### config.mk
export PLATFORM = ihp-sg13g2
export DESIGN_NAME = rr_stream_mux
export DESIGN_NICKNAME = d
export VERILOG_FILES = /design/src/rtl/rr_stream_mux.sv
export SDC_FILE = /design/constraint.sdc
export NUM_CORES = 1
export LEC_CHECK = 0
export BUFFER_PORTS_ARGS = -buffer_cell sg13g2_buf_4
export CAP_MARGIN = 10
export CORE_MARGIN = 20
export CORE_UTILIZATION = 50
export CTS_BUF_LIST = sg13g2_buf_8
export CTS_CLUSTER_DIAMETER = 60
export DETAILED_ROUTE_END_ITERATION = 8
export PLACE_DENSITY = 0.9
export SLEW_MARGIN = 20
export SYNTH_ARGS = -nofsm -noshare
export SYNTH_HDL_FRONTEND = slang
export SYNTH_SLANG_ARGS = --single-unit
### constraint.sdc
create_clock -name clk -period 2.8 [get_ports clk]
set_input_delay 0.42 -clock clk [delete_from_list [all_inputs] [get_ports clk]]
set_output_delay 0.42 -clock clk [all_outputs]
set_load 0.02 [all_outputs]
### src/rtl/rr_stream_mux.sv
// N-input stream selector with a single registered output entry.
// Fixed (sel-driven) or round-robin arbitration, valid/ready on both sides.

module rr_stream_mux_lane #(
  parameter int IDX   = 0,
  parameter int SEL_W = 2
) (
  input  logic             in_valid,
  input  logic [SEL_W-1:0] sel,
  input  logic             gnt,
  input  logic [SEL_W-1:0] gnt_idx,
  output logic             fix_req,
  output logic             in_ready
);
  // Fixed-mode request looks only at this lane's valid, so in_ready never
  // depends on neighbours; an out-of-range sel matches no lane.
  assign fix_req  = in_valid && (sel == SEL_W'(IDX));
  assign in_ready = gnt && (gnt_idx == SEL_W'(IDX));
endmodule

module rr_stream_mux #(
  parameter int WIDTH  = 32,
  parameter int NUM_IN = 4,
  parameter int SEL_W  = $clog2(NUM_IN)
) (
  input  logic                    clk,
  input  logic                    rst_n,
  input  logic [NUM_IN*WIDTH-1:0] in_data,
  input  logic [NUM_IN-1:0]       in_valid,
  output logic [NUM_IN-1:0]       in_ready,
  input  logic [SEL_W-1:0]        sel,
  input  logic                    mode,
  output logic [WIDTH-1:0]        out_data,
  output logic [SEL_W-1:0]        out_src,
  output logic                    out_valid,
  input  logic                    out_ready
);
  logic [NUM_IN-1:0][WIDTH-1:0] ch_data;
  logic [NUM_IN-1:0]            fix_req;
  logic [SEL_W-1:0]             rr_ptr, gnt_idx;
  logic                         gnt_any, gnt, can_load;

  assign ch_data  = in_data;
  assign can_load = !out_valid || out_ready;
  // Gated by rst_n so no handshake completes while reset is asserted.
  assign gnt      = gnt_any && can_load && rst_n;

  for (genvar i = 0; i < NUM_IN; i++) begin : g_lane
    rr_stream_mux_lane #(.IDX(i), .SEL_W(SEL_W)) u_lane (
      .in_valid (in_valid[i]),
      .sel      (sel),
      .gnt      (gnt),
      .gnt_idx  (gnt_idx),
      .fix_req  (fix_req[i]),
      .in_ready (in_ready[i])
    );
  end

  always_comb begin
    int               idx;
    logic [SEL_W-1:0] cand;
    gnt_any = 1'b0;
    gnt_idx = '0;
    idx     = 0;
    cand    = '0;
    if (mode) begin
      // Search starts just past the last winner and wraps.
      for (int k = 1; k <= NUM_IN; k++) begin
        idx  = (int'(rr_ptr) + k) % NUM_IN;
        cand = SEL_W'(idx);
        if (!gnt_any && in_valid[cand]) begin
          gnt_any = 1'b1;
          gnt_idx = cand;
        end
      end
    end else begin
      gnt_any = |fix_req;
      gnt_idx = sel;
    end
  end

  always_ff @(posedge clk or negedge rst_n) begin
    if (!rst_n) begin
      out_valid <= 1'b0;
      out_data  <= '0;
      out_src   <= '0;
      rr_ptr    <= SEL_W'(NUM_IN - 1);
    end else if (gnt) begin
      out_data  <= ch_data[gnt_idx];
      out_src   <= gnt_idx;
      out_valid <= 1'b1;
      if (mode) rr_ptr <= gnt_idx;
    end else if (out_ready) begin
      out_valid <= 1'b0;
    end
  end
endmodule

After elaboration in Yosys (flattened, before gate mapping)
Cells that the tools add are included.

operators by class
  shift operators = 0
  $lt $le $gt $ge = 5
  multiply operators = 0
  equality and inequality tests = 6
  reduce and logical (&&, ||, !) cells = 23
  bitwise operators = 0
  div/mod/pow operators = 0
  multiplexer cells = 25
  $add $sub $neg = 4

operators with widths
  operator             number
  $bmux 32 s2          1
  $mux 32              1
  $lt 2x3->1 const B   5
  $mux 1               14
  $logic_and 1x1->1    13
  $mux 2               5
  $bmux 1 s2           4
  $eq 2x2->1 const B   4
  $add 2x1->2 const B  2
  $add 2x2->2 const B  2
  $eq 2x1->1 const B   2
  $logic_not 1->1      4
  $logic_not 2->1      2
  $reduce_or 4->1      1
  $reduce_and 2->1     1
  $reduce_bool 2->1    1
  $logic_or 1x1->1     1

word-level totals
  latch bits = 0
  register bits = 37
  memory bits (read-only) = 0
  RAM bits = 0
  output and inout port bits = 39
  memories = 0

Logic depth before layout (Yosys ltp)
Gate-level depths: netlist of the first run.

  depth after elaboration = 20
  mapped depth = 11
  mapped depth without buffers = 7

Modules after synthesis
From an unflattened synthesis of the first run, not the netlist that was laid out.

unflattened totals
  cells, all modules = 427
  area, all modules = 6,662.4 um^2

by module, submodules not included
  module                                     area each (um^2)  instances  cells each  seq. area each (um^2)
  rr_stream_mux                              6,510.0           1          413         1,812.6
  rr_stream_mux_lane (g_lane[1].u_lane ...)  39.9              2          4           0.0
  rr_stream_mux_lane (g_lane[0].u_lane)      47.2              1          4           0.0
  rr_stream_mux_lane (g_lane[3].u_lane)      25.4              1          2           0.0

Least setup slack after synthesis of the first run
Ideal clock, no wire load.

  path type = input to output
  start = in in_valid[3]
  end = out in_ready[1]
  stages on the path = 11
  data arrival time = 1,476 ps
  path buffers = 4
  path slack = 904 ps
  cells stage by stage = buf_16 nor2b_2 a21oi_1 o21ai_1 nand3_1 o21ai_1 buf_2 buf_2 nor2b_1 nor2b_1 buf_1

on the way
  word-level cells in the longest chain between the ends = 19

RTL lines
  element                          line  text
  from (decl)                      29    input logic [NUM_IN-1:0] in_valid,
  $bmux 1 s2                       71    if (!gnt_any && in_valid[cand]) begin
  $mux 1 (implied by the code)     71
  $mux 1                           71
  $mux 1                           66    if (mode) begin
  $logic_not 1->1                  71
  $logic_and 1x1->1                71
  $mux 1                           71
  $mux 1                           66
  (+2 left out)                    --
  $mux 1                           71
  $mux 1                           66
  $logic_not 1->1                  71
  $logic_and 1x1->1                71
  $mux 1                           71
  $mux 1                           66
  $logic_and 1x1->1 (2 in series)  46    assign gnt = gnt_any && can_load && rst_n;
  $logic_and 1x1->1 (*)            18    assign in_ready = gnt && (gnt_idx == SEL_W'(IDX));
  to (decl)                        30    output logic [NUM_IN-1:0] in_ready,

Mark *: on every way between the ends. The rest lies on a longest branch, timed or not. The select of a mux whose other input is x is not followed.

Worst setup path after layout of the first run
  start = in in_valid[3]
  end = out in_ready[3]

Same word-level chain as after synthesis.

==> results of run 1 <==
[layout by cell type (no fill, tap or decap)]
cell type  count
nand3b_1       4
nand4_1        1
o21ai_1        6
buf_1         24
nor2_1         5
buf_2          1
buf_8          9
nand2b_1       5
buf_4        176
nor2b_2        1
a21o_1         2
a21o_2         1
nor4_1         3
dfrbpq_1      37
mux4_1        33
nand2_1        5
or2_2          1
and2_1         2
nor3_1         4
mux2_1        33
a221oi_1       1
a21oi_1        6
inv_1          8
nor2b_1        2
nand3_1        2
[power breakdown]
part / switching [W] / internal, W / total [W]
Clock: 0.000138 / 0.000239 / 0.000377
Combinational: 0.000339 / 0.000553 / 0.000892
Sequential: 0.0000753 / 0.000969 / 0.00104
[routing by layer]
layer | routed length [µm] | share of wire (%) | global-route usage, % | vias up
Metal2 | 7250 | 56 | 25.7 | 931
Metal1 | - | - | - | 1139
Metal3 | 5570 | 43 | 14.9 | 38
Metal5 | 0 | 0 | 0 | -
Metal4 | 147 | 1.1 | 0 | 0
[kinds of logic after synthesis]
| group | count (synthesis) | share of synthesized area (%) |
|---|---|---|
| multiplexers | 66 | 40.7 |
| flip-flops | 37 | 39.8 |
| AND/OR/NAND/NOR | 35 | 7.17 |
| buffers and inverters | 24 | 8.72 |
| AO/OA/AOI/OAI | 16 | 3.58 |
[registers in the layout, summed over array words and instances (netlist names)]
signal / cells
out_data: 32
out_src: 2
out_valid: 1
rr_ptr: 2
[critical path, cell delays in order]
cell	delay, ns
buf_4	0.07
buf_1	0.16
inv_1	0.06
nor4_1	0.14
a221oi_1	0.15
nor3_1	0.11
a21o_2	0.14
buf_1	0.22
and2_1	0.14
buf_4	0.10
[cell type report]
class	instances	area (µm²)
repair buffers	201	2740
multi-input cells	117	2350
flip-flops and latches	37	1810
fillers	298	1470
clock buffers	9	212
inverters	5	27.2
clock inverters	3	16.3
[worst max-delay path by stage]
stage	to	slack, ns	cells past startpoint	startpoint
2_1_floorplan	in_ready[1]	0.90	11	in_valid[3]
3_3_place_gp	out_data[24]	0.65	11	in_valid[3]
3_5_place_dp	out_data[19]	0.55	11	in_valid[3]
4_1_cts	in_ready[3]	0.67	10	in_valid[3]
5_1_grt	in_ready[3]	0.53	10	in_valid[3]
6_report	in_ready[3]	0.67	10	in_valid[3]
[per-stage QoR]
step                instances  util (%)  worst slack, ns
finish                    372      83.0            0.675
global route              372      83.0            0.532
CTS                       372      83.0            0.666
detailed placement        360      80.3            0.549
global placement          360      80.3            0.646
floorplan                 178         -            0.904
==> metrics.txt, run 1 <==
Max Cap Viol 0; status completed; vias post-DR 2108; launch point of the worst reg-to-reg path rr_ptr[1]; largest net degree at the start of global routing 9; final count of negative-setup-slack endpoints 0; CP required 2.38 ns; worst vdd ir 0.00293 V; clock buffer depth 2; Worst Hold Launch out_src[0]; Syn Area/Cell 25.6 µm²; DRT Wirelength 13.0 mm; Yosys reg bits 37; Area after DPL 6920 µm²; unrepaired setup endpoints after global routing no; Yosys top cell area share 39.8%; Worst R2R End out_data[4]; chip height 135 µm; antenna violations before repair 0; Hold WC Path Type register to register; most common cell in the netlist dfrbpq_1; Net count, final 509; total gr overflow 0; Post-Syn Area 4560 µm²; CTS tree done; post-DR wirelength/cell 34.9 µm; net count of the mapped netlist 316; drc violations 0; initial core utilization 52.8%; Cell variety after synth 25; Slew Viols, Final 0; pwr/cell area 323 nW/µm²; post_cts resized 0; routability-driven placement congestion ratio 0.620; Final period util 75.9%; first-pass GRT wire length 18.5 mm; clock-pin slew on the worst setup and hold paths 0.03 ns; num tapcells 0; worst hold endpoint out_src[0]; Core ar. 8620 µm²; Total GRT Usage 9.80%; share of layout cells above drive strength 1 50.8%; Placement Rows 24; type of origin of the critical path input pin; Num CTS Buffers 9; worst reg2reg path depth 10; die area 18300 µm²; Yosys warnings 1; worst skew pair latency 0.17 ns; number of routed nets with antenna violations 0; slew of the pin with the lowest slew margin 0.418 ns; critical path arrival 1.71 ns; Synth area leaders dfrbpq_1 (40%), mux4_1 (28%), mux2_1 (13%), buf_16 (5.0%), a21oi_1 (1.2%); Post-Syn Instances 178; max-fanout violation count 0; final setup skew 0.00184 ns; final hold violations 0; ANT cells 0; Tot Pwr 0.00231 W; f_max 471 MHz; # Post-CTS Setup Buffers 0; drt via density 5.67; cell accounting for the most synthesized area dfrbpq_1; Synth Flop Type dfrbpq_1; Port Buf Inserts 176; sequential area share after synthesis 39.8%; Static Leak 174 nW; FF-to-FF setup slack 0.92 ns; root buffer cell buf_8; Crit. End Element output pin; setup TNS 0 ns; CTS H-tree lvls 3; CTS Sinks 37; drt initial violations 112; Worst Path Class, Setup input pin to output pin; Worst slew margin 83.3%; vias in the first global route 2334; Tmin final 2.13 ns; Commonest cells post-synth dfrbpq_1 (37), mux2_1 (33), mux4_1 (33); WHS Path Cells 2; crit-path max FO 8; hold slack final 0.298 ns; CTS Hold Buffers Added 0; Layout area overhead 57.0%; post-DP HPWL 11.5 mm; final instance area 7150 µm²; I/O pin total 177; DR pass1 iterations 4; die width 135 µm
(Power assumes the default switching activity.)
==> run 2, diff against run 1 <==
--- a/config.mk
+++ b/config.mk
@@ -8,11 +8,11 @@
 export BUFFER_PORTS_ARGS = -buffer_cell sg13g2_buf_4
 export CAP_MARGIN = 10
 export CORE_MARGIN = 20
-export CORE_UTILIZATION = 50
+export CORE_UTILIZATION = 46
 export CTS_BUF_LIST = sg13g2_buf_8
 export CTS_CLUSTER_DIAMETER = 60
 export DETAILED_ROUTE_END_ITERATION = 8
-export PLACE_DENSITY = 0.9
+export PLACE_DENSITY = 0.83
 export SLEW_MARGIN = 20
 export SYNTH_ARGS = -nofsm -noshare
 export SYNTH_HDL_FRONTEND = slang
==> constraint.sdc (replaced) <==
create_clock -name clk -period 2 [get_ports clk]
set_input_delay 0.3 -clock clk [delete_from_list [all_inputs] [get_ports clk]]
set_output_delay 0.3 -clock clk [all_outputs]
set_load 0.02 [all_outputs]
==> metrics.txt, run 2 (same netlist as run 1, synthesis figures left out) <==
hold slack final 0.300 ns (+0.00121 ns); status completed; Tmin final 1.85 ns; final hold violations 0 (unchanged); Worst Path Class, Setup register to output pin; first-pass GRT wire length 19.6 mm (+5.8%); launch point of the worst reg-to-reg path rr_ptr[1]; total gr overflow 0 (unchanged); crit-path max FO 8 (unchanged); routability-driven placement congestion ratio 0.600 (-3.4%); largest net degree at the start of global routing 9 (unchanged); clock buffer depth 2 (unchanged); CTS Sinks 37 (unchanged); f_max 541 MHz; DR pass1 iterations 4 (unchanged); sw power 0.000796 W (+44%); Slew Viols, Final 0 (unchanged); CTS Hold Buffers Added 0 (unchanged); Port Buf Inserts 176 (unchanged); Layout area overhead 58.5%; Final period util 92.5%; antenna violations before repair 0 (unchanged); die width 140 µm (+3.0%); Reg with most FFs out_data; type of origin of the critical path register; setup TNS 0 ns (unchanged); worst reg2reg path depth 9 (-1); post-DP HPWL 11.7 mm (+1.2%); Crit. End Element output pin; Setup crit end in_ready[0]; Core ar. 9390 µm² (+8.9%); pwr/cell area 453 nW/µm² (+40%); share of layout cells above drive strength 1 52.5% (+1.7 points); fillers 369 (+24%); drt via density 5.71 (+0.78%); vias post-DR 2153 (+2.1%); slew of the pin with the lowest slew margin 0.256 ns (-0.162 ns); FF-to-FF setup slack 0.26 ns (-0.66 ns); root buffer cell buf_8; crit path launch rr_ptr[1]; leading cell types in the layout, fill and taps excluded buf_4 (176), dfrbpq_1 (37), mux4_1 (33), mux2_1 (33), buf_1 (20); worst vdd ir 0.00666 V (+130%); clock-pin slew on the worst setup and hold paths 0.03 ns (about the same); initial core utilization 48.5% (-4.3 points); final worst slack 0.150 ns (-0.524 ns); Logic pwr share 38.9% (+0.3 points); Num CTS Buffers 9 (unchanged); CTS H-tree lvls 3 (unchanged); num tapcells 0 (unchanged); Max Cap Viol 0 (unchanged); pre-CTS setup slack 0.0829 ns (-0.466 ns); drc violations 0 (unchanged); CP required 1.70 ns (-0.68 ns); unrepaired setup endpoints after global routing no; Largest regs out_data x32, out_src x2, rr_ptr x2; DRT Wirelength 13.4 mm (+3.5%); number of routed nets with antenna violations 0 (unchanged); Net count, final 514 (+0.98%); max-fanout violation count 0 (unchanged); sw frac 24.3% (+0.45 points); Hold WC Path Type register to register; chip height 140 µm (+3.0%); vias in the first global route 2386 (+2.2%); Total GRT Usage 9.39% (-0.41 points); post-DR wirelength/cell 35.6 µm (+2.2%); Tot Pwr 0.00327 W (+41%); ANT cells 0 (unchanged); Worst slew margin 89.8% (+6.5 points); Clock power frac 16.4% (about the same); Static Leak 214 nW (+24%); drt initial violations 162 (+45%); Placement Rows 25 (+4.2%); CTS tree done; critical path arrival 1.55 ns (-0.16 ns); die area 19500 µm² (+6.1%); Reg power frac 44.7% (-0.5 points); final setup skew 0.00292 ns (+0.00108 ns); final count of negative-setup-slack endpoints 0 (unchanged); max reg flops 32 (unchanged); I/O pin total 177 (unchanged); worst skew pair latency 0.17 ns (about the same); Worst R2R End out_data[8]; Cell Int Power 0.00248 W (+41%); commonest non-fill, non-tap cell in the layout buf_4
==> run 2: worst min path at each step <==
stage                    start          end  depth (start not counted)
finish              out_src[0]   out_src[0]                          2
global route             rst_n  out_data[0]                          1
CTS                 out_src[0]   out_src[0]                          2
detailed placement  out_src[0]   out_src[0]                          2
global placement    out_src[0]   out_src[0]                          2
floorplan           out_src[0]   out_src[0]                          2
==> run 2: cell type report <==
type / count / area [µm²] / area share (%)
clock buffers: 9 / 212 / 2.94
clock inverters: 3 / 16.3 / 0.226
inverters: 5 / 27.2 / 0.377
flip-flops and latches: 37 / 1810 / 25.1
multi-input cells: 117 / 2350 / 32.5
repair buffers: 206 / 2810 / 38.9
==> run 2: timing repair <==
item / 4_1_cts / 5_1_grt
gates resized for setup: 0 / 2
endpoints found under the hold margin: 0 / 0
endpoints found under the setup margin: 0 / 2
setup buffers: 0 / 1
==> run 2: metal layers <==
metal	routed length [µm]	vias to the layer above	global-route usage [%]
Metal5	0	-	0
Metal2	7250	971	24.3
Metal3	6050	31	14.5
Metal4	126	0	0
Metal1	-	1151	-
==> run 2: critical path: stages, from the launching register on <==
cell      delay (ns)
dfrbpq_1        0.23
buf_2           0.15
nand2b_1        0.09
o21ai_1         0.08
a221oi_1        0.19
nor3_1          0.07
a21o_2          0.20
buf_2           0.13
nor3_1          0.12
buf_4           0.14
==> run 2: power groups by stage <==
stage          logic [W]  clock network [W]  registers (W)
3_3_place_gp     0.00125                  0        0.00147
2_1_floorplan   0.000603                  0        0.00159
6_report         0.00127           0.000538        0.00146
5_1_grt          0.00134           0.000567        0.00148
4_1_cts          0.00128           0.000545        0.00147
3_5_place_dp     0.00127                  0        0.00147
==> run 2: per-stage QoR <==
stage,utilization (%),area [µm²],cells
2_1_floorplan,-,4560,178
6_report,76.9,7220,377
3_3_place_gp,74.3,6970,363
5_1_grt,76.9,7220,377
3_5_place_dp,74.3,6980,364
4_1_cts,76.8,7210,376
==> run 3, diff against run 2 <==
--- a/config.mk
+++ b/config.mk
@@ -12,7 +12,7 @@
 export CTS_BUF_LIST = sg13g2_buf_8
 export CTS_CLUSTER_DIAMETER = 60
 export DETAILED_ROUTE_END_ITERATION = 8
-export PLACE_DENSITY = 0.83
+export PLACE_DENSITY = 0.94
 export SLEW_MARGIN = 20
 export SYNTH_ARGS = -nofsm -noshare
 export SYNTH_HDL_FRONTEND = slang
==> metrics.txt, run 3 (same netlist as run 1, synthesis figures left out) <==
Core Util, Final 77.0% (+0.097 points); worst reg2reg path depth 9 (unchanged); Clock power frac 16.1% (-0.3 points); number of routed nets with antenna violations 0 (unchanged); Static Leak 217 nW (+1.1%); Layout area overhead 58.7%; vias in the first global route 2408 (+0.92%); Tmin final 1.91 ns (+0.0653 ns); Final period util 95.7% (+3.3 points); sw power 0.000812 W (+2.0%); Crit. End Element output pin; drt via density 5.85 (+2.4%); Worst R2R End out_data[4]; CTS H-tree lvls 3 (unchanged); CP required 1.70 ns (about the same); status completed; commonest non-fill, non-tap cell in the layout buf_4; final worst slack 0.0852 ns (-0.0653 ns); sw frac 24.6% (+0.30 points); Hold WC Path Type register to register; # Post-CTS Setup Buffers 0 (unchanged); Placement Rows 25 (unchanged); unrepaired setup endpoints after global routing no; final count of negative-setup-slack endpoints 0 (unchanged); first-pass GRT wire length 19.6 mm (+0.26%); leading cell types in the layout, fill and taps excluded buf_4 (177), dfrbpq_1 (37), mux4_1 (33), mux2_1 (33), buf_1 (19); hold slack final 0.301 ns (+0.000994 ns); pwr/cell area 456 nW/µm² (+0.64%); Net count, final 511 (-0.58%); root buffer cell buf_8; final hold violations 0 (unchanged); pre-CTS setup slack 0.0617 ns (-0.0212 ns); Core ar. 9390 µm² (unchanged); chip height 140 µm (unchanged); total gr overflow 0 (unchanged); Logic pwr share 39.4% (+0.5 points); Worst Path Class, Setup register to output pin; largest net degree at the start of global routing 9 (unchanged); DRT Wirelength 13.8 mm (+3.0%); WHS Path Cells 2 (unchanged); Cell Int Power 0.00248 W (+0.36%); post-DR wirelength/cell 37.0 µm (+3.8%); num tapcells 0 (unchanged); Worst Hold Launch out_src[0]; antenna violations before repair 0 (unchanged); Max Cap Viol 0 (unchanged); Slew Viols, Final 0 (unchanged); final setup skew 0.00224 ns (-0.000676 ns); launch point of the worst reg-to-reg path rr_ptr[1]; drt initial violations 144 (-11%); I/O pin total 177 (unchanged); FF-to-FF setup slack 0.18 ns (-0.08 ns); worst vdd ir 0.00806 V (+21%); share of layout cells above drive strength 1 52.4% (-0.11 points); CTS tree done; setup TNS 0 ns (unchanged); post-DP HPWL 12.1 mm (+3.5%); Total GRT Usage 9.60% (+0.21 points); Port Buf Inserts 176 (unchanged); type of origin of the critical path register; slew of the pin with the lowest slew margin 0.366 ns (+0.110 ns); routability-driven placement congestion ratio 0.625 (+4.3%); worst skew pair latency 0.17 ns (about the same); initial core utilization 48.5% (unchanged); Area after DPL 7000 µm² (+0.26%); clock-pin slew on the worst setup and hold paths 0.03 ns (about the same); CTS Sinks 37 (unchanged); ANT cells 0 (unchanged); f_max 522 MHz (-3.4%); final instance area 7230 µm² (+0.13%); die area 19500 µm² (unchanged); worst hold endpoint out_src[0]; Worst slew margin 85.4% (-4.4 points); Reg with most FFs out_data; DR pass1 iterations 4 (unchanged); Reg power frac 44.5% (-0.2 points); max-fanout violation count 0 (unchanged); drc violations 0 (unchanged); die width 140 µm (unchanged); Num CTS Buffers 9 (unchanged); Largest regs out_data x32, out_src x2, rr_ptr x2; vias post-DR 2187 (+1.6%); max reg flops 32 (unchanged); critical path arrival 1.61 ns (+0.06 ns); clock buffer depth 2 (unchanged); crit-path max FO 7 (-1)
-- run 3: changes by cell type in the layout (fill, tap and decap cells not counted) --
cell,previous run,this run
buf_1,20,19
buf_8,10,12
buf_2,9,4
buf_4,176,177
-- run 3: final cells by class --
type                    instances  area [µm²]
multi-input cells             117        2350
fillers                       359        2160
inverters                       5        27.2
clock buffers                   9         212
clock inverters                 3        16.3
flip-flops and latches         37        1810
repair buffers                203        2810
-- run 3: power groups by stage --
stage	sequential (W)	clock, W	combinational [W]
after floorplan	0.00159	0	0.000603
after global placement	0.00146	0	0.00127
after detailed placement	0.00147	0	0.00130
after CTS	0.00147	0.000540	0.00131
after global routing	0.00149	0.000567	0.00136
final	0.00147	0.000531	0.00130
-- run 3: per-layer routing --
metal	vias up	wire length, µm	GRT usage (%)
Metal1	1151	-	-
Metal2	1004	7810	25.1
Metal3	32	5870	14.6
Metal4	0	151	0
Metal5	-	0	0
-- run 3: worst max-delay path, cell delays in order, from the launching register on --
cell and delay [ns]:
dfrbpq_1 0.24, buf_2 0.15, nand2b_1 0.09, o21ai_1 0.07, a221oi_1 0.18, nor3_1 0.07, a21o_2 0.23, buf_8 0.12
buf_8 0.08, nor2b_1 0.08, buf_4 0.13
-- run 3: how the worst max path moves through the flow --
stage	startpoint	endpoint	slack, ns	cells after the start
final	rr_ptr[1]	in_ready[1]	0.09	10
after global routing	rr_ptr[1]	in_ready[3]	0.001	10
after CTS	rr_ptr[1]	in_ready[1]	0.04	10
after detailed placement	in_valid[3]	out_data[18]	0.06	10
after global placement	in_valid[3]	out_data[25]	0.15	10
after floorplan	in_valid[3]	in_ready[1]	0.34	11
-- run 3: through the flow --
step / power, W / cells
finish: 0.00330 / 374
global placement: 0.00273 / 362
global route: 0.00341 / 374
detailed placement: 0.00277 / 362
floorplan: 0.00219 / 178
CTS: 0.00331 / 374
-- run 3: what timing repair did --
item	CTS	global route
hold buffers	0	0
endpoints found under the setup margin	0	8
gates resized for setup	0	1
